[config.mk]
export PLATFORM = asap7
export DESIGN_NAME = zynq_mmio_responder
export DESIGN_NICKNAME = d
export VERILOG_FILES = /design/src/rtl/zynq_mmio_responder.sv
export SDC_FILE = /design/constraint.sdc
export NUM_CORES = 1
export LEC_CHECK = 0
export ABC_AREA = 0
export ABC_CLOCK_PERIOD_IN_PS = 1125
export BUFFER_PORTS_ARGS = -buffer_cell BUFx2_ASAP7_75t_R
export CAP_MARGIN = 5
export CORE_MARGIN = 0.5
export CORE_UTILIZATION = 40
export CORNER = WC
export DETAILED_ROUTE_END_ITERATION = 16
export PLACE_DENSITY = 0.67
export SYNTH_ARGS = -nofsm -noshare
export SYNTH_HDL_FRONTEND = slang
export SYNTH_SLANG_ARGS = --single-unit
export TNS_END_PERCENT = 30
[constraint.sdc]
# times in ps, capacitances in fF
create_clock -name clock -period 1125 [get_ports clock]
set_clock_uncertainty 20 [all_clocks]
set_input_delay 168.75 -clock clock [delete_from_list [all_inputs] [get_ports clock]]
set_output_delay 168.75 -clock clock [all_outputs]
set_load 2 [all_outputs]
[src/rtl/zynq_mmio_responder.sv]
// zynq_mmio_responder: AXI4 register endpoint for the Zynq PS GP master, NREGS x 32-bit regs with per-register write pulses; ZYNQ_MMIO_DECERR_EN enables DECERR on out-of-range beats
module zynq_mmio_responder #(
   parameter int          NREGS     = 16,
   parameter int          ADDR_BITS = 12,
   parameter logic [31:0] BASE_ADDR = 32'h43C0_0000
) (
   input  logic                  clock,
   input  logic                  reset_n,
   input  logic                  io_ctrl_aw_valid,
   output logic                  io_ctrl_aw_ready,
   input  logic [31:0]           io_ctrl_aw_bits_addr,
   input  logic [11:0]           io_ctrl_aw_bits_id,
   input  logic [7:0]            io_ctrl_aw_bits_len,
   input  logic [2:0]            io_ctrl_aw_bits_size,
   input  logic [1:0]            io_ctrl_aw_bits_burst,
   input  logic                  io_ctrl_w_valid,
   output logic                  io_ctrl_w_ready,
   input  logic [31:0]           io_ctrl_w_bits_data,
   input  logic [3:0]            io_ctrl_w_bits_strb,
   input  logic                  io_ctrl_w_bits_last,
   output logic                  io_ctrl_b_valid,
   input  logic                  io_ctrl_b_ready,
   output logic [11:0]           io_ctrl_b_bits_id,
   output logic [1:0]            io_ctrl_b_bits_resp,
   input  logic                  io_ctrl_ar_valid,
   output logic                  io_ctrl_ar_ready,
   input  logic [31:0]           io_ctrl_ar_bits_addr,
   input  logic [11:0]           io_ctrl_ar_bits_id,
   input  logic [7:0]            io_ctrl_ar_bits_len,
   input  logic [2:0]            io_ctrl_ar_bits_size,
   input  logic [1:0]            io_ctrl_ar_bits_burst,
   output logic                  io_ctrl_r_valid,
   input  logic                  io_ctrl_r_ready,
   output logic [31:0]           io_ctrl_r_bits_data,
   output logic [11:0]           io_ctrl_r_bits_id,
   output logic [1:0]            io_ctrl_r_bits_resp,
   output logic                  io_ctrl_r_bits_last,
   output logic [32*NREGS-1:0]   io_regs,
   output logic [NREGS-1:0]      io_wr_pulse
);
   localparam int IW = ADDR_BITS - 1;
`ifdef ZYNQ_MMIO_DECERR_EN
   localparam logic DECERR = 1'b1;
`else
   localparam logic DECERR = 1'b0;
`endif
   typedef enum logic [1:0] {IDLE, WDATA, WRESP, RDATA} state_t;
   state_t state_q, state_d;
   logic alive_q;
   logic [11:0] id_q, id_d;
   logic [IW-1:0] idx_q, idx_d, rsel_idx;
   logic hit_q, hit_d, fixed_q, fixed_d, err_q, err_d, roor_q, roor_d, rlast_q, rlast_d;
   logic [7:0] len_q, len_d, cnt_q, cnt_d;
   logic [31:0] rdata_q, rdata_d, rword;
   logic [32*NREGS-1:0] regs_q, regs_d;
   logic [NREGS-1:0] pulse_q, pulse_d;
   logic aw_hs, w_hs, ar_hs, r_hs, rhit, r_ok, w_ok;
   logic unused;
   function automatic logic in_win(input logic [31:0] a);
      return a[31:ADDR_BITS] == BASE_ADDR[31:ADDR_BITS];
   endfunction
   assign unused = ^{io_ctrl_aw_bits_len, io_ctrl_aw_bits_size, io_ctrl_ar_bits_size, io_ctrl_aw_bits_addr[1:0], io_ctrl_ar_bits_addr[1:0]};
   assign aw_hs = io_ctrl_aw_valid & io_ctrl_aw_ready;
   assign w_hs  = io_ctrl_w_valid & io_ctrl_w_ready;
   assign ar_hs = io_ctrl_ar_valid & io_ctrl_ar_ready;
   assign r_hs  = io_ctrl_r_valid & io_ctrl_r_ready;
   // alive_q keeps the ready outputs low until the first edge after reset release
   always_ff @(posedge clock or negedge reset_n) begin
      if (!reset_n) begin
         state_q <= IDLE;
         alive_q <= 1'b0;
      end else begin
         state_q <= state_d;
         alive_q <= 1'b1;
      end
   end
   always_comb begin
      state_d = state_q;
      case (state_q)
         IDLE:  state_d = aw_hs ? WDATA : ar_hs ? RDATA : IDLE;
         WDATA: state_d = (w_hs && io_ctrl_w_bits_last) ? WRESP : WDATA;
         WRESP: state_d = io_ctrl_b_ready ? IDLE : WRESP;
         RDATA: state_d = (r_hs && rlast_q) ? IDLE : RDATA;
         default: state_d = IDLE;
      endcase
   end
   // write wins a same-cycle AW/AR collision
   always_comb begin
      io_ctrl_aw_ready = alive_q && state_q == IDLE;
      io_ctrl_ar_ready = alive_q && state_q == IDLE && !io_ctrl_aw_valid;
      io_ctrl_w_ready  = state_q == WDATA;
      io_ctrl_b_valid  = state_q == WRESP;
      io_ctrl_r_valid  = state_q == RDATA;
   end
   assign io_ctrl_b_bits_id   = id_q;
   assign io_ctrl_b_bits_resp = {2{err_q & DECERR}};
   assign io_ctrl_r_bits_id   = id_q;
   assign io_ctrl_r_bits_data = rdata_q;
   assign io_ctrl_r_bits_resp = {2{roor_q & DECERR}};
   assign io_ctrl_r_bits_last = rlast_q;
   assign io_regs     = regs_q;
   assign io_wr_pulse = pulse_q;
   // read beat to load next: the AR address on accept, otherwise the following beat
   assign rsel_idx = ar_hs ? {1'b0, io_ctrl_ar_bits_addr[ADDR_BITS-1:2]} : fixed_q ? idx_q : idx_q + IW'(1);
   assign rhit = ar_hs ? in_win(io_ctrl_ar_bits_addr) : hit_q;
   assign r_ok = rhit && 32'(rsel_idx) < 32'(NREGS);
   assign w_ok = hit_q && 32'(idx_q) < 32'(NREGS);
   always_comb begin
      rword = '0;
      for (int i = 0; i < NREGS; i++) if (rsel_idx == IW'(i)) rword = regs_q[32*i +: 32];
   end
   always_comb begin
      id_d = id_q;
      idx_d = idx_q;
      hit_d = hit_q;
      fixed_d = fixed_q;
      err_d = err_q;
      len_d = len_q;
      cnt_d = cnt_q;
      rdata_d = rdata_q;
      roor_d = roor_q;
      rlast_d = rlast_q;
      regs_d = regs_q;
      pulse_d = '0;
      if (aw_hs) begin
         id_d = io_ctrl_aw_bits_id;
         idx_d = {1'b0, io_ctrl_aw_bits_addr[ADDR_BITS-1:2]};
         hit_d = in_win(io_ctrl_aw_bits_addr);
         fixed_d = io_ctrl_aw_bits_burst == 2'b00;
         err_d = 1'b0;
      end
      if (w_hs) begin
         idx_d = fixed_q ? idx_q : idx_q + IW'(1);
         err_d = err_q | !w_ok;
         for (int i = 0; i < NREGS; i++) begin
            if (w_ok && idx_q == IW'(i)) begin
               pulse_d[i] = 1'b1;
               for (int b = 0; b < 4; b++) if (io_ctrl_w_bits_strb[b]) regs_d[32*i+8*b +: 8] = io_ctrl_w_bits_data[8*b +: 8];
            end
         end
      end
      if (ar_hs) begin
         id_d = io_ctrl_ar_bits_id;
         len_d = io_ctrl_ar_bits_len;
         fixed_d = io_ctrl_ar_bits_burst == 2'b00;
      end
      if (ar_hs || (r_hs && !rlast_q)) begin
         idx_d = rsel_idx;
         hit_d = rhit;
         rdata_d = r_ok ? rword : 32'h0;
         roor_d = !r_ok;
         cnt_d = ar_hs ? 8'd0 : cnt_q + 8'd1;
         rlast_d = cnt_d == (ar_hs ? io_ctrl_ar_bits_len : len_q);
      end
   end
   always_ff @(posedge clock or negedge reset_n) begin
      if (!reset_n) begin
         id_q <= '0;
         idx_q <= '0;
         hit_q <= 1'b0;
         fixed_q <= 1'b0;
         err_q <= 1'b0;
         len_q <= '0;
         cnt_q <= '0;
         rdata_q <= '0;
         roor_q <= 1'b0;
         rlast_q <= 1'b0;
         regs_q <= '0;
         pulse_q <= '0;
      end else begin
         id_q <= id_d;
         idx_q <= idx_d;
         hit_q <= hit_d;
         fixed_q <= fixed_d;
         err_q <= err_d;
         len_q <= len_d;
         cnt_q <= cnt_d;
         rdata_q <= rdata_d;
         roor_q <= roor_d;
         rlast_q <= rlast_d;
         regs_q <= regs_d;
         pulse_q <= pulse_d;
      end
   end
endmodule
[asap7_excerpts/config.mk]
# Excerpt of asap7/config.mk
# The design's config.mk overrides what is set with ?=.
export DONT_USE_CELLS          = *x1p*_ASAP7* *xp*_ASAP7*
export DONT_USE_CELLS          += SDF* ICG*
export MIN_ROUTING_LAYER       ?= M2
export MIN_CLK_ROUTING_LAYER   ?= M4
export MAX_ROUTING_LAYER       ?= M7
[asap7_excerpts/tech.lef]
# Excerpt of asap7/lef/asap7_tech_1x_201209.lef
LAYER M2
  TYPE ROUTING ;
  DIRECTION HORIZONTAL ;
  WIDTH 0.018 ;
  PITCH 0.045 0.036 ;
END M2
LAYER M3
  TYPE ROUTING ;
  DIRECTION VERTICAL ;
  PITCH 0.036 ;
  WIDTH 0.018 ;
END M3
LAYER M4
  TYPE ROUTING ;
  DIRECTION HORIZONTAL ;
  PITCH 0.048 ;
  WIDTH 0.024 ;
END M4
LAYER M5
  TYPE ROUTING ;
  DIRECTION VERTICAL ;
  PITCH 0.048 ;
  WIDTH 0.024 ;
END M5
LAYER M6
  TYPE ROUTING ;
  DIRECTION HORIZONTAL ;
  PITCH 0.064 ;
  WIDTH 0.032 ;
END M6
LAYER M7
  TYPE ROUTING ;
  DIRECTION VERTICAL ;
  PITCH 0.064 ;
  WIDTH 0.032 ;
  TYPE ROUTING ;
  DIRECTION VERTICAL ;
END M7
# Excerpt of asap7/lef/asap7sc7p5t_28_R_1x_220121a.lef
SITE asap7sc7p5t
  CLASS CORE ;
  SIZE 0.054 BY 0.270 ;
END asap7sc7p5t
[asap7_excerpts/setRC.tcl]
# Excerpt of asap7/setRC.tcl
# Resistance in kohm and capacitance in fF, per um of wire. Final timing uses extracted values instead.
set_layer_rc -layer M2 -resistance 4.62311E-02 -capacitance 1.84542E-01
set_layer_rc -layer M3 -resistance 3.63251E-02 -capacitance 1.53955E-01
set_layer_rc -layer M4 -resistance 2.03083E-02 -capacitance 1.89434E-01
set_layer_rc -layer M5 -resistance 1.93005E-02 -capacitance 1.71593E-01
set_layer_rc -layer M6 -resistance 1.18619E-02 -capacitance 1.76146E-01
set_layer_rc -layer M7 -resistance 1.25311E-02 -capacitance 1.47030E-01
set_wire_rc -signal -resistance 3.23151E-02 -capacitance 1.73323E-01
set_wire_rc -clock -resistance 5.13971E-02 -capacitance 1.44549E-01
[asap7_excerpts/cells.lib]
/* Parts of the Liberty data used for synthesis and timing (excerpt, values as in the source). It
   holds, for a selection of cell families, the type with the most instances after synthesis of run
   1. Some cells of the worst setup path after synthesis of run 1 are included. Delay tables are
   given for some arcs of that path. Where several tables fit an arc's edges, the slowest sets its
   delay; tables that set no delay on this path are left out. The other tables are samples, cut to
   their first index points. Units and nominal conditions, the same in each file, are given once.
   Other cells, attributes and tables are omitted. */
/* asap7/lib/NLDM/asap7sc7p5t_AO_RVT_SS_nldm_211120.lib.gz */
library (asap7sc7p5t_AO_RVT_SS_nldm_211120) {
  delay_model : table_lookup;
  capacitive_load_unit (1,ff);
  leakage_power_unit : "1pW";
  time_unit : "1ps";
  voltage_unit : "1V";
  nom_temperature : 100;
  nom_voltage : 0.63;
  operating_conditions (PVT_0P63V_100C) {
    process : 1;
    temperature : 100;
    voltage : 0.63;
  }
  cell (AO21x1_ASAP7_75t_R) {
    area : 0.08748;
    leakage_power () {
      value : 1595.57;
    }
    pin (Y) {
      direction : output;
      function : "(A1 * A2) + (B)";
    }
    pin (A1) {
      direction : input;
      capacitance : 0.514506;
    }
    pin (A2) {
      direction : input;
      capacitance : 0.528252;
    }
    pin (B) {
      direction : input;
      capacitance : 0.529141;
    }
  }
}
/* asap7/lib/NLDM/asap7sc7p5t_INVBUF_RVT_SS_nldm_220122.lib.gz */
library (asap7sc7p5t_INVBUF_RVT_SS_nldm_211120) {
  lu_table_template (delay_template_7x7_x1) {
    variable_1 : input_net_transition;
    variable_2 : total_output_net_capacitance;
  }
  cell (BUFx6f_ASAP7_75t_R) {
    area : 0.1458;
    pin (Y) {
      direction : output;
      function : "A";
      timing () {
        related_pin : "A";
        timing_sense : positive_unate;
        timing_type : combinational;
        cell_fall (delay_template_7x7_x1) {
          index_1 ("5, 10, 20, 40, 80, 160, 320");
          index_2 ("2.88, 5.76, 11.52, 23.04, 46.08, 92.16, 184.32");
          values ( \
            "23.4347, 26.8166, 32.4494, 42.4492, 61.4884, 99.0754, 174.014", \
            "25.3251, 28.6431, 34.2268, 44.2316, 63.2571, 100.827, 175.808", \
            "28.8082, 32.1925, 37.8381, 47.8333, 66.8814, 104.484, 179.415", \
            "35.6888, 39.0962, 44.7122, 54.6717, 73.7153, 111.175, 186.126", \
            "45.8207, 49.4843, 55.4354, 65.6246, 84.6795, 122.125, 197.015", \
            "59.1864, 63.2342, 69.599, 80.1976, 99.4632, 136.81, 211.456", \
            "76.2117, 80.7925, 87.8708, 99.0524, 118.571, 156.154, 230.7" \
          );
        }
      }
    }
    pin (A) {
      direction : input;
      capacitance : 1.11924;
    }
  }
  cell (INVx1_ASAP7_75t_R) {
    area : 0.04374;
    leakage_power () {
      value : 707.158;
    }
    pin (Y) {
      direction : output;
      function : "!A";
    }
    pin (A) {
      direction : input;
      capacitance : 0.578766;
    }
  }
}
/* asap7/lib/NLDM/asap7sc7p5t_OA_RVT_SS_nldm_211120.lib.gz */
library (asap7sc7p5t_OA_RVT_SS_nldm_211120) {
  lu_table_template (delay_template_7x7_x1) {
    variable_1 : input_net_transition;
    variable_2 : total_output_net_capacitance;
  }
  cell (OA22x2_ASAP7_75t_R) {
    area : 0.1458;
    pin (Y) {
      direction : output;
      function : "(A1 * B1) + (A1 * B2) + (A2 * B1) + (A2 * B2)";
      timing () {
        related_pin : "A2";
        timing_sense : positive_unate;
        timing_type : combinational;
        when : "(!A1 * B1 * !B2)";
        cell_fall (delay_template_7x7_x1) {
          index_1 ("5, 10, 20, 40, 80, 160, 320");
          index_2 ("1.44, 2.88, 5.76, 11.52, 23.04, 46.08, 92.16");
          values ( \
            "37.7606, 43.3292, 52.3058, 67.6977, 96.2596, 152.227, 263.732", \
            "38.9607, 44.5254, 53.5035, 68.8987, 97.4653, 153.427, 264.942", \
            "41.7035, 47.257, 56.2288, 71.6352, 100.209, 156.182, 267.683", \
            "47.965, 53.4953, 62.483, 77.8904, 106.487, 162.471, 273.985", \
            "58.6709, 64.43, 73.616, 89.1338, 117.788, 173.748, 285.257", \
            "72.9414, 79.0067, 88.7062, 104.705, 133.849, 189.84, 301.274", \
            "92.0028, 98.8086, 109.142, 125.668, 154.944, 211.337, 323.21" \
          );
        }
      }
    }
    pin (A1) {
      direction : input;
      capacitance : 0.505509;
    }
    pin (A2) {
      direction : input;
      capacitance : 0.543659;
    }
    pin (B1) {
      direction : input;
      capacitance : 0.46075;
    }
    pin (B2) {
      direction : input;
      capacitance : 0.51334;
    }
  }
}
/* asap7/lib/NLDM/asap7sc7p5t_SEQ_RVT_SS_nldm_220123.lib */
library (asap7sc7p5t_SEQ_RVT_SS_nldm_220123) {
  power_lut_template (passive_power_template_7x1) {
    variable_1 : input_transition_time;
  }
  cell (DFFASRHQNx1_ASAP7_75t_R) {
    area : 0.37908;
    leakage_power () {
      value : 4004.39;
    }
    pin (QN) {
      direction : output;
      function : "IQN";
    }
    pin (CLK) {
      direction : input;
      capacitance : 0.433982;
      internal_power () {
        when : "(!D * !RESETN * !SETN * !QN)";
        rise_power (passive_power_template_7x1) {
          index_1 ("5, 10");
          values ( \
            "0.212268, 0.210696" \
          );
        }
      }
    }
    pin (D) {
      direction : input;
      capacitance : 0.527811;
    }
    pin (RESETN) {
      direction : input;
      capacitance : 0.704025;
    }
    pin (SETN) {
      direction : input;
      capacitance : 1.02641;
    }
    ff (IQN,IQNN) {
      clear : "!SETN";
      clocked_on : "CLK";
      next_state : "!D";
      preset : "!RESETN";
    }
  }
}
/* asap7/lib/NLDM/asap7sc7p5t_SIMPLE_RVT_SS_nldm_211120.lib.gz */
library (asap7sc7p5t_SIMPLE_RVT_SS_nldm_211120) {
  lu_table_template (delay_template_7x7_x1) {
    variable_1 : input_net_transition;
    variable_2 : total_output_net_capacitance;
  }
  cell (OR5x1_ASAP7_75t_R) {
    area : 0.11664;
    pin (Y) {
      direction : output;
      function : "(A) + (B) + (C) + (D) + (E)";
      timing () {
        related_pin : "D";
        timing_sense : positive_unate;
        timing_type : combinational;
        cell_fall (delay_template_7x7_x1) {
          index_1 ("5, 10, 20, 40, 80, 160, 320");
          index_2 ("0.72, 1.44, 2.88, 5.76, 11.52, 23.04, 46.08");
          values ( \
            "69.546, 76.6316, 87.8139, 105.88, 136.812, 193.92, 305.612", \
            "70.6704, 77.7571, 88.9359, 107.023, 137.926, 195.044, 306.767", \
            "72.6214, 79.7066, 90.896, 108.955, 139.894, 196.992, 308.696", \
            "75.9131, 82.9926, 94.1743, 112.245, 143.154, 200.287, 311.997", \
            "81.584, 88.6694, 99.8168, 117.873, 148.839, 205.947, 317.661", \
            "89.0666, 96.4455, 108.16, 126.682, 158.154, 215.469, 327.197", \
            "99.0578, 106.962, 119.133, 138.457, 170.528, 228.652, 341.015" \
          );
        }
      }
    }
    pin (A) {
      direction : input;
      capacitance : 0.483058;
    }
    pin (B) {
      direction : input;
      capacitance : 0.434739;
    }
    pin (C) {
      direction : input;
      capacitance : 0.433194;
    }
    pin (D) {
      direction : input;
      capacitance : 0.434474;
    }
    pin (E) {
      direction : input;
      capacitance : 0.47167;
    }
  }
}
**After elaboration in Yosys (flattened, before gate mapping)**

Index checks and enable logic that the tools add are counted.

- Bits of input ports: 158
- Output and inout port bits: 594
- Register bits: 605

- Multiplexer cells: 54
- Equal/unequal tests: 36
- Reduce and logical (&&, ||, !) cells: 98
- Add/subtract/negate cells: 2
- $lt $le $gt $ge: 2
- Bitwise operators: 4

Operators by type and width:

| cell | count |
|---|---|
| 32-bit two-way mux | 17 |
| 3-bit AND reduction | 64 |
| 11-bit by 4-bit equality test with 1-bit output (second input constant) | 16 |
| 11-bit by 3-bit equality test with 1-bit output (second input constant) | 8 |
| 11-bit two-way mux | 5 |
| 11-bit by 2-bit equality test with 1-bit output (second input constant) | 4 |
| 20-bit by 19-bit equality test with 1-bit output (second input constant) | 2 |
| 12-bit two-way mux | 2 |
| 1-bit logical AND | 23 |
| 11-bit by 1-bit equality test with 1-bit output (second input constant) | 2 |
| 11-bit zero test | 2 |
| 11-bit by 5-bit less-than comparator with 1-bit output (second input constant) | 2 |
| 1-bit two-way mux | 21 |
| 16-bit two-way mux | 1 |
| 8-bit two-way mux | 2 |
| 11-bit by 1-bit adder with 11-bit output (second input constant) | 1 |
| 2-bit two-way mux | 5 |
| 8-bit by 1-bit adder with 8-bit output (second input constant) | 1 |
| 8-bit equality test | 1 |
| 2-bit one-hot mux with 4 select lines | 1 |
| 2-bit zero test | 3 |
| 1-bit AND | 4 |
| 2-bit equality test (second input constant) | 2 |
| 2-bit nonzero test | 2 |
| 4 further kinds | 5 |

**Logic depth before layout (Yosys ltp)**

Gate-level depths: netlist of run 1.

- Depth after elaboration: 23
- Depth in mapped cells: 16

**Least setup slack after synthesis of run 1**

Ideal clock, no wire load.

- Kind: flip-flop to flip-flop
- From: register idx_q[4]
- To: register rdata_q[21] (netlist: io_ctrl_r_bits_data[21])
- Setup time: 34.4 ps
- Stages on the path, launching flop included: 15
- Slack: 221.6 ps
- Buffers on the path: 2
- Period minus slack after synthesis: 903.4 ps
- Arrival: 849.0 ps
- Cells stage by stage: DFFASRHQNx1 > BUFx6f > OR4x1 > OR5x1 > OA211x2 > OR5x1 > OR3x1 > OR3x1 > BUFx3 > OA22x2 > OA211x2 > AO222x2 > OA211x2 > OA211x2 > NOR2x2

- Cells in the longest elaborated chain, start to end: 21
- Elaborated cells on any way between the ends: 38

Ends and longest elaborated chain:

| element | RTL line | RTL |
|---|---|---|
| start: declaration | 51 | `logic [IW-1:0] idx_q, idx_d, rsel_idx;` |
| start signal: assignment | 172 | `idx_q <= idx_d;` |
| 11-bit by 1-bit adder with 11-bit output | 104 | `assign rsel_idx = ar_hs ? {1'b0, io_ctrl_ar_bits_addr[ADDR_BITS-1:2]} : fixed_q ? idx_q : idx_q + IW'(1);` |
| 11-bit two-way mux (*) | -- |  |
| 11-bit two-way mux (*) | 104 |  |
| 11-bit zero test | 110 | `for (int i = 0; i < NREGS; i++) if (rsel_idx == IW'(i)) rword = regs_q[32*i +: 32];` |
| 32-bit two-way mux (16 in series) | 110 |  |
| 32-bit two-way mux (*) | 150 | `rdata_d = r_ok ? rword : 32'h0;` |
| end signal: assignment | 178 | `rdata_q <= rdata_d;` |
| end: declaration | 54 | `logic [31:0] rdata_q, rdata_d, rword;` |

Every way passes the cells marked *; elsewhere a longest branch is shown, timed or not.
A chain may end at the register's enable or synchronous reset.

**Worst setup path in the final report of run 1**

- From: register idx_q[1]
- To: register rdata_q[6] (netlist: io_ctrl_r_bits_data[6])

The elaborated chain is that of the path after synthesis.

**The excerpt's cells in the synthesized netlist of run 1**

Cells by type:

| cell type | count | area (µm²) |
|---|---|---|
| INVx1 | 622 | 27.206 |
| DFFASRHQNx1 | 605 | 229.343 |
| AO21x1 | 602 | 52.663 |
| OA22x2 | 64 | 9.331 |
| OR5x1 | 11 | 1.283 |
| BUFx6f | 3 | 0.437 |
| other types (38) | 1509 | 146.106 |
| total | 3416 | 466.370 |

**Cell delays on the worst setup path before layout of run 1**

Ideal clock, no wire load.

- Kind: flip-flop to flip-flop
- Clock arrival at the launching flip-flop: 0.0 ps

Arcs:

| cell type | arc | edge in and out | slew at the input (ps) | fanout | load capacitance (fF) | cell delay (ps) |
|---|---|---|---|---|---|---|
| DFFASRHQNx1 | CLK -> QN | rise -> fall | 0.0 | 1 | 1.12 | 83.7 |
| BUFx6f | A -> Y | fall -> fall | 40.5 | 9 | 7.08 | 40.5 |
| OR4x1 | C -> Y | fall -> fall | 19.7 | 2 | 0.96 | 60.7 |
| OR5x1 | D -> Y | fall -> fall | 25.2 | 5 | 3.00 | 92.5 |
| OA211x2 | B -> Y | fall -> fall | 50.1 | 4 | 2.79 | 74.3 |
| OR5x1 | B -> Y | fall -> fall | 31.5 | 1 | 0.51 | 66.1 |
| OR3x1 | B -> Y | fall -> fall | 23.8 | 5 | 3.09 | 62.1 |
| OR3x1 | A -> Y | fall -> fall | 41.8 | 2 | 1.06 | 51.8 |
| BUFx3 | A -> Y | fall -> fall | 22.5 | 10 | 5.09 | 38.7 |
| OA22x2 | A2 -> Y | fall -> fall | 24.4 | 1 | 0.36 | 38.9 |
| OA211x2 | B -> Y | fall -> fall | 13.5 | 1 | 0.46 | 51.3 |
| AO222x2 | B2 -> Y | fall -> fall | 19.5 | 1 | 0.45 | 63.0 |
| OA211x2 | A1 -> Y | fall -> fall | 20.0 | 1 | 0.37 | 47.7 |
| OA211x2 | C -> Y | fall -> fall | 19.0 | 1 | 1.81 | 61.5 |
| NOR2x2 | A -> Y | fall -> rise | 26.4 | 1 | 0.53 | 16.2 |

- Arrival: 849.0 ps
- Required time: 1070.6 ps
- Slack: 221.6 ps

==> results of run 1 <==
through the flow:
stage	hold slack, ps	setup WS, ps	instance area (um2)	total power [uW]	std cells
floorplan	59.1	222	493	673	4024
global placement	62.7	54.4	543	767	4882
detailed placement	63.4	50.5	543	769	4882
CTS	33.5	79.4	558	1160	4949
global route	25.5	46.1	558	1190	4949
finish	31.7	72.2	558	1160	4949
cells by family after synthesis:
| group | share of synthesized area (%) |
|---|---|
| xor gates and xnor gates | 0.516 |
| DFF | 49.2 |
| buffers and inverters | 10.1 |
| and+or+nand+nor | 17.0 |
| AOI/OAI and AO/OA | 23.1 |
| other | 0.0188 |
sequential cells by signal (all words and copies together), names as in the netlist:
register             flops
io_regs                512
io_ctrl_r_bits_data     32
io_wr_pulse             16
io_ctrl_b_bits_id       12
idx_q                   11
cnt_q                    8
len_q                    8
state_q                  2
alive_q                  1
fixed_q                  1
hit_q                    1
io_ctrl_r_bits_last      1
worst max-delay path by stage:
stage	slack, ps	depth (start not counted)	endpoint
3_5_place_dp	50	16	io_ctrl_r_bits_data[19]
4_1_cts	79	14	io_ctrl_r_bits_data[6]
3_3_place_gp	54	15	io_ctrl_r_bits_data[6]
5_1_grt	46	14	io_ctrl_r_bits_data[6]
2_1_floorplan	222	14	io_ctrl_r_bits_data[21]
6_report	72	14	io_ctrl_r_bits_data[6]
synthesized netlist by cell type (4+ instances only):
master | instances | share of area (%)
OR3x1 | 57 | 1.1
AOI211x1 | 5 | 0.19
AO222x2 | 4 | 0.15
AND3x1 | 420 | 7.9
OAI22x1 | 9 | 0.28
NAND2x1 | 100 | 1.9
NOR2x1 | 154 | 2.9
OR5x1 | 11 | 0.28
OR2x2 | 21 | 0.39
AOI22x1 | 19 | 0.59
XNOR2x2 | 6 | 0.21
AND2x2 | 53 | 0.99
OA21x2 | 78 | 1.7
OA33x2 | 4 | 0.13
OAI21x1 | 22 | 0.55
AO221x1 | 31 | 0.97
AND4x1 | 32 | 0.70
XOR2x2 | 9 | 0.31
INVx1 | 622 | 5.8
DFFASRHQNx1 | 605 | 49
OA211x2 | 82 | 2.1
BUFx2 | 262 | 4.1
OA22x2 | 64 | 2.0
AOI21x1 | 24 | 0.60
AND5x1 | 9 | 0.23
OA222x2 | 43 | 1.6
OR4x1 | 20 | 0.44
AO21x1 | 602 | 11
AO32x1 | 8 | 0.20
AOI221x1 | 11 | 0.48
NOR3x1 | 6 | 0.21
AO22x1 | 6 | 0.17
layout by cell type (no fill, tap or decap), types with 13 or more instances in the layout:
master       instances
AND2x2              53
AND3x1             420
AND4x1              32
AO21x1             601
AO221x1             31
AOI21x1             24
AOI22x1             19
BUFx16f             34
BUFx2              785
BUFx8               13
DFFASRHQNx1        605
INVx1              622
NAND2x1            100
NOR2x1             154
OA211x2             82
OA21x2              78
OA222x2             43
OA22x2              64
OAI21x1             22
OR2x2               21
OR3x1               57
OR4x1               20
TIEHIx1            606
worst max-delay path: cells and delay by family (launching register included):
family / cells / cell delay (ps)
compound gates: 6 / 289
flops: 1 / 120
buf+inv: 3 / 199
simple gates: 5 / 371
layout make-up:
type | instances | area [um2]
tie cells | 610 | 26.7
repair buffers | 812 | 60.4
clock inverters | 10 | 0.846
clock buffers | 57 | 14.5
flip-flops and latches | 605 | 229
inverters | 623 | 27.3
well taps | 316 | 9.21
fillers | 6208 | 601
multi-input cells | 1916 | 190
routing by layer:
metal | wire, um | share of wire [%] | track usage, %
M2 | 5680 | 33 | 38.2
M4 | 3280 | 19 | 8.59
M7 | 0 | 0 | 0
M3 | 7470 | 44 | 29.3
M6 | 10 | 0.058 | 0
M5 | 714 | 4.2 | 3.90
power groups by stage:
stage / registers, uW / clock network [uW] / logic (uW)
floorplan: 413 / 0 / 260
global placement: 424 / 0 / 343
detailed placement: 424 / 0 / 345
CTS: 417 / 396 / 346
global route: 420 / 411 / 364
finish: 418 / 397 / 349
==> impl_metrics.tcl, run 1 <==
set metrics [dict create \
    status "finished clean" \
    synthArstFlopShare_pct 100 \
    num_io_pins 752 \
    core_um2 1160 \
    irDropWorstVdd_v 0.00146 \
    gp_congestion 0.630 \
    cts_resized 0 \
    rrSetupSlack_ps 72 \
    fmax_ghz 0.950 \
    slew_headroom_pct 10.6 \
    die_h_um 35.1 \
    h-tree-depth 2 \
    numCtsBuffers 37 \
    reg2reg_depth 14 \
    die_x_um 35.1 \
    rows 126 \
    min_period_over_period_pct 93.6 \
    hold_class "in -> async" \
    cp-start-kind "flip-flop" \
    grt_pass1_vias 33700 \
    route.detailed.wl_per_inst_um 3.47 \
    cts_tree "built" \
    swShare_pct 36.6 \
    dpl.hpwl_um 13100 \
    grt_overflow 0 \
    timing.rr.start "idx_q[1]" \
    critPathCaptureType "flip-flop" \
    ys_types 44 \
    numClockSinks 605 \
    p_leak_uw 6.49 \
    fin_util_pct 48.1 \
    syn_to_final_growth_pct 19.6 \
    final_max_slew_viol_count 0 \
    required_ps 1209 \
    r2r_end "io_ctrl_r_bits_data[6]" \
    worst_pin_slew_ps 286 \
    die_area_um2 1240 \
    path_cells "BUFx2, OR4x1, OR4x1, OA211x2, OR5x1, OR3x1, BUFx2, OR3x1, BUFx3, OA21x2, OA211x2, AO222x2, AO21x1, AOI22x1" \
    grt_use_total_pct 16.1 \
    fin_nets 4763 \
    clkSlewWorstSetupHoldPaths_ps 23 \
    cts_hold_buf 0 \
    synthesis.area_um2 466 \
    insertion_delay_ps 141 \
    initial_utilization_pct 40.2 \
    min_period_ps 1053 \
    ys_seq_elements 605 \
    critical_path_class "reg -> reg" \
    grt_first_pass_wirelength_um 23400 \
    drt_pass1_iterations 6 \
    p_switching_uw 426 \
    viasPerCell 8.29 \
    yosys_warnings 1 \
    synth_area_per_cell_um2 0.137 \
    drcViolationCount 0 \
    pwr-share-clk_pct 34.1 \
    grt_max_degree 86 \
    routed-via-count 41000 \
    cp_max_fo 19 \
    ys.flop_type "DFFASRHQNx1" \
    postCtsSetupBuffers 0 \
    fin_tns_setup_ps 0 \
    syn_inst 3416 \
    synth_seq_area_share_pct 49.2 \
    clockBufferDepth 3 \
    setup_viol 0 \
    seqPwrFrac_pct 35.9 \
    hold_viol 0 \
    first_iter_violations 1207 \
    drive_gt1_share_pct 27.0 \
    antenna_left 0 \
    cpPeakStageDelay_ps 120 \
    numPortBuffers 729 \
    cp.arrival_ps 1137 \
    critPathSlowestCell "DFFASRHQNx1" \
    rsz0062_at_grt "false" \
    drv_cap 0 \
    power_density_nw_per_um2 2090 \
    routed_wl_um 17200 \
    diodes 0 \
    cell_internal_pwr_uw 732 \
    crit_path_start "idx_q[1]" \
    pwr-share-comb_pct 30.0 \
    cts-root-buf "BUFx8" \
]
(Power assumes the default switching activity.)
==> run 2, diff against run 1 <==
Settings changed: ABC_AREA 0 to 1.
==> run 2 against run 1 <==
Combinational power decreased by 3%. Setup slack improved by 9.1 ps. Non-clock buffer count decreased by 4. Power decreased by 0.13%. Critical path depth increased by 2. Synthesized area increased by 0.86%. Clock power about the same. Sequential share of layout area decreased by 0.27 points. Maximum frequency increased by 0.87%. Critical path type unchanged.
==> impl_metrics.tcl, run 2 <==
set metrics [dict create \
    ys_types 40 \
    required_ps 1234 \
    synth_common_cells "AO21x1 (657), INVx1 (655), DFFASRHQNx1 (605)" \
    core_um2 1160 \
    insertion_delay_ps 147 \
    cts_tree "built" \
    min_period_ps 1044 \
    drv_cap 0 \
    num_io_pins 752 \
    numPortBuffers 729 \
    min_period_over_period_pct 92.8 \
    hold_class "in -> async" \
    synth_top_area_share_pct 48.8 \
    h-tree-depth 2 \
    syn_inst 3546 \
    drive_gt1_share_pct 22.4 \
    drcViolationCount 0 \
    synth.most_common_cell "AO21x1" \
    ys.flop_type "DFFASRHQNx1" \
    worst_pin_slew_ps 277 \
    cp.arrival_ps 1152 \
    ys_seq_elements 605 \
    synthArstFlopShare_pct 100 \
    final_max_slew_viol_count 0 \
    drt-m2-wl_um 5410 \
    synth-compound-area-share_pct 20.5 \
    synthesis.area_um2 470 \
    die_area_um2 1250 \
    rsz0062_at_grt "false" \
    postCtsSetupBuffers 0 \
    crit_path_start "state_q[1]" \
    fmax_ghz 0.958 \
    synth_comb_area_leader "compound AO/OA/AOI/OAI gates" \
    setup_viol 0 \
    initial_utilization_pct 40.4 \
    grt_use_total_pct 15.7 \
    status "finished clean" \
    fin_area_um2 562 \
    cp_top_family "simple AND/OR/NAND/NOR gates" \
    first_iter_violations 967 \
    largest_register_ffs 512 \
    route.detailed.wl_per_inst_um 3.32 \
    p_leak_uw 6.44 \
    dpl.hpwl_um 12600 \
    cts_resized 0 \
    cts-root-buf "BUFx8" \
    crit_buf_inv 4 \
    synth_area_leader_cell "DFFASRHQNx1" \
    final_common_cell "BUFx2" \
    rrSetupSlack_ps 81 \
    cts_hold_buf 0 \
    fin_util_pct 48.2 \
    hold_viol 0 \
    synthXorXnorAreaFrac_pct 0.307 \
    rows 126 \
    synth_area_per_cell_um2 0.133 \
    path_cells "NAND2x2, NOR3x2, NAND2x2, BUFx2, NOR2x1, AOI21x1, INVx1, AND2x2, NAND2x2, INVx2, BUFx3, AO32x1, AO21x1, OR4x1, AO21x1, AO22x1" \
    timing.rr.start "state_q[1]" \
    yosys_warnings 1 \
    route.m4.wl_um 2870 \
    final_cell_mix "BUFx2 (792), AO21x1 (657), INVx1 (654)" \
    grt_overflow 0 \
    numCtsBuffers 37 \
    clockBufferDepth 3 \
    cp-start-kind "flip-flop" \
    routed_wl_um 16800 \
    cpPeakStageDelay_ps 124 \
    cp_max_fo 60 \
    critical_path_class "reg -> reg" \
    irDropWorstVdd_v 0.00107 \
    synth_fa_ha_area_share_pct 0 \
    critPathSlowestCell "DFFASRHQNx1" \
    place_area_um2 546 \
    drt_pass1_iterations 4 \
    die_x_um 35.3 \
    synth_simple_gate_area_share_pct 19.9 \
    path_common_cell "NAND2x2" \
    syn_to_final_growth_pct 19.4 \
    fin_tns_setup_ps 0 \
    antenna_left 0 \
    synth_seq_area_share_pct 48.8 \
    fin_nets 4886 \
    slew_headroom_pct 13.4 \
    dr_wl_m3_um 8060 \
    routed-via-count 39500 \
    numClockSinks 605 \
    power_density_nw_per_um2 2070 \
    viasPerCell 7.79 \
    diodes 0 \
    gp_congestion 0.621 \
    reg2reg_depth 16 \
    grt_pass1_vias 33100 \
    grt_max_degree 85 \
    stdcell_count 5072 \
    synthTopCellsByArea "DFFASRHQNx1 (49%), AO21x1 (12%), NOR2x1 (8.6%)" \
    die_h_um 35.3 \
    r2r_end "io_ctrl_r_bits_data[20]" \
    dp_cells 5005 \
    grt_first_pass_wirelength_um 22800 \
    critPathCaptureType "flip-flop" \
    clkSlewWorstSetupHoldPaths_ps 23 \
]
## run 2: cell types whose count changed after synthesis, sizes merged, moves of 55 or more
| cell | previous run | this run |
|---|---|---|
| OA22 | 64 | 1 |
| NOR2 | 155 | 467 |
| AO32 | 8 | 82 |
| AND3 | 420 | 205 |
| AO21 | 602 | 657 |
| OA211 | 82 | 20 |
## run 2: stage by stage
stage | setup WS (ps) | hold WS, ps | power (uW)
2_1_floorplan | 329 | 59.6 | 692
3_3_place_gp | 85.1 | 64.3 | 769
3_5_place_dp | 62.5 | 65.9 | 772
4_1_cts | 102 | 12.3 | 1160
5_1_grt | 55.8 | 3.02 | 1190
6_report | 81.3 | 8.63 | 1160
## run 2: worst max-delay path by stage
stage | end | slack [ps] | depth (start not counted)
after floorplan | io_ctrl_r_bits_data[26] | 329 | 19
after global placement | io_ctrl_r_bits_data[6] | 85 | 16
after detailed placement | io_ctrl_r_bits_data[6] | 62 | 16
after CTS | io_ctrl_r_bits_data[6] | 102 | 16
after global routing | io_ctrl_r_bits_data[20] | 56 | 16
final | io_ctrl_r_bits_data[20] | 81 | 16
## run 2: final cells by class
type | count | area (um2)
well taps | 316 | 9.21
flip-flops and latches | 605 | 229
repair buffers | 808 | 59.8
fillers | 6079 | 603
inverters | 659 | 28.9
multi-input cells | 2007 | 192
tie cells | 610 | 26.7
clock inverters | 14 | 2.07
clock buffers | 53 | 13.8
## run 2: report_power, final
group | switching, uW | leakage, uW | internal (uW)
registers | 14.6 | 1.61 | 411
logic | 214 | 4.51 | 121
clock network | 189 | 0.319 | 207
total | 418 | 6.44 | 739
## run 2: cells by family after synthesis
logic type / count (synthesis)
flip-flops: 605
AO/OA/AOI/OAI: 981
AND/OR/NAND/NOR: 1017
XOR/XNOR: 9
other: 2
buffers and inverters: 932
## run 2: metal layers
layer | vias up | track usage [%] | part of all wire [%]
M6 | 0 | 0 | 0.012
M7 | - | 0 | 0
M1 | 13100 | - | -
M5 | 6 | 2.64 | 2.9
M3 | 3890 | 31.9 | 48
M2 | 22000 | 35.6 | 32
M4 | 511 | 6.99 | 17
==> run 3, diff against run 2 <==
Settings changed: PLACE_DENSITY 0.67 to 0.7.
==> run 3 against run 2 <==
Maximum frequency rose by 1.4%. Wire length fell by 0.47%. Combinational power barely moved. Via count rose by 1.0%. Largest cell class unchanged. Hold slack improved by 1.5 ps. Sequential share of layout area barely moved. Critical path depth rose by 3. Critical path type unchanged. Core utilization barely moved. Design area barely moved. Largest power group unchanged. Flip-flop and latch count did not move.
==> impl_metrics.tcl, run 3 (synthesized netlist as in run 2, its figures left out) <==
set metrics [dict create \
    dp_cells 5008 \
    hold_viol 0 \
    viasPerCell 7.87 \
    drcViolationCount 0 \
    final_common_cell "BUFx2" \
    grt_overflow 0 \
    reg2reg_depth 19 \
    irDropWorstVdd_v 0.00101 \
    final_max_slew_viol_count 0 \
    drt-m2-wl_um 5310 \
    slew_headroom_pct 11.9 \
    drive_gt1_share_pct 22.5 \
    fin_nets 4889 \
    h-tree-depth 2 \
    critical_path_class "reg -> reg" \
    r2r_end "io_ctrl_r_bits_data[2]" \
    grt_first_pass_wirelength_um 22900 \
    grt_use_total_pct 15.7 \
    cp_top_family "simple AND/OR/NAND/NOR gates" \
    rrSetupSlack_ps 96 \
    routed-via-count 39900 \
    drv_cap 0 \
    cp-start-kind "flip-flop" \
    syn_to_final_growth_pct 19.4 \
    cpPeakStageDelay_ps 124 \
    cp.arrival_ps 1117 \
    clockBufferDepth 3 \
    num_io_pins 752 \
    diodes 0 \
    numCtsBuffers 37 \
    place_area_um2 546 \
    die_area_um2 1250 \
    dpl.hpwl_um 12600 \
    antenna_left 0 \
    core_um2 1160 \
    crit_buf_inv 2 \
    grt_max_degree 75 \
    timing.rr.start "state_q[1]" \
    cts_tree "built" \
    min_period_over_period_pct 91.5 \
    fmax_ghz 0.972 \
    final_cell_mix "BUFx2 (792), AO21x1 (657), INVx1 (654)" \
    dr.max_layer_used "M7" \
    hold_class "in -> async" \
    critPathSlowestCell "DFFASRHQNx1" \
    numClockSinks 605 \
    cts_resized 0 \
    drt_pass1_iterations 7 \
    largest_register_ffs 512 \
    setup_viol 0 \
    routed_wl_um 16700 \
    postCtsSetupBuffers 0 \
    initial_utilization_pct 40.4 \
    dr_wl_m3_um 7810 \
    rows 126 \
    worst_pin_slew_ps 282 \
    die_h_um 35.3 \
    first_iter_violations 1022 \
    clkSlewWorstSetupHoldPaths_ps 24 \
    cp_max_fo 16 \
    rsz0062_at_grt "false" \
    critPathCaptureType "flip-flop" \
    gp_congestion 0.617 \
    route.detailed.wl_per_inst_um 3.30 \
    route.m4.wl_um 3030 \
    grt_pass1_vias 33400 \
    p_leak_uw 6.45 \
    path_cells "NAND2x2, NOR3x2, NAND2x2, BUFx6f, OAI21x1, NAND2x1, NAND3x1, NOR2x2, NAND2x2, NOR2x1, INVx1, OA21x2, NAND3x1, AOI21x1, OAI22x1, OAI21x1, NAND2x1, AOI21x1, OAI21x1" \
    numPortBuffers 729 \
    power_density_nw_per_um2 2070 \
    fin_tns_setup_ps 0 \
    status "finished clean" \
    fin_area_um2 562 \
    cts-root-buf "BUFx8" \
    cts_hold_buf 0 \
    die_x_um 35.3 \
    required_ps 1213 \
    insertion_delay_ps 145 \
    stdcell_count 5076 \
    min_period_ps 1029 \
]
[run 3: cell types whose count changed in the layout (fill, tap and decap cells not counted), sizes merged]
cell / delta
CKINVDC: -1
BUF: +4
INV: +1
[run 3: worst max-delay path by stage]
stage | cells after the start | startpoint | slack (ps) | end
floorplan | 19 | state_q[1] | 329 | io_ctrl_r_bits_data[26]
global placement | 17 | io_ctrl_aw_valid | 103 | io_ctrl_r_bits_data[14]
CTS | 17 | state_q[1] | 123 | io_ctrl_r_bits_data[14]
detailed placement | 17 | io_ctrl_aw_valid | 100 | io_ctrl_r_bits_data[14]
global route | 18 | state_q[1] | 85 | io_ctrl_r_bits_data[2]
finish | 19 | state_q[1] | 96 | io_ctrl_r_bits_data[2]
[run 3: metrics by stage]
stage | util (%) | hold WS (ps) | setup WS, ps | power (uW)
2_1_floorplan | - | 59.6 | 329 | 692
3_3_place_gp | 46.9 | 64.3 | 103 | 767
3_5_place_dp | 46.9 | 66.6 | 99.9 | 769
4_1_cts | 48.2 | 12.1 | 123 | 1160
5_1_grt | 48.2 | 3.31 | 85.3 | 1190
6_report | 48.2 | 10.1 | 96.0 | 1160
[run 3: per-layer routing]
layer | global-route usage [%] | vias up
M1 | - | 13100
M2 | 36.0 | 22100
M3 | 31.1 | 4142
M4 | 7.11 | 527
M5 | 2.89 | 8
M6 | 0 | 2
M7 | 0.0493 | -
[run 3: cell type report]
cell class	count	area (um2)
clock inverter	14	1.88
tie	610	26.7
sequential	605	229
fill	6146	603
tap	316	9.21
multi-input combinational	2007	192
timing repair buffer	811	60.2
inverter	659	28.9
clock buffer	54	13.8
[run 3: where the power goes]
group	internal [uW]	total, uW	switching (uW)	leakage, uW
combinational	121	339	213	4.52
clock	207	397	189	0.320
sequential	411	427	14.6	1.61
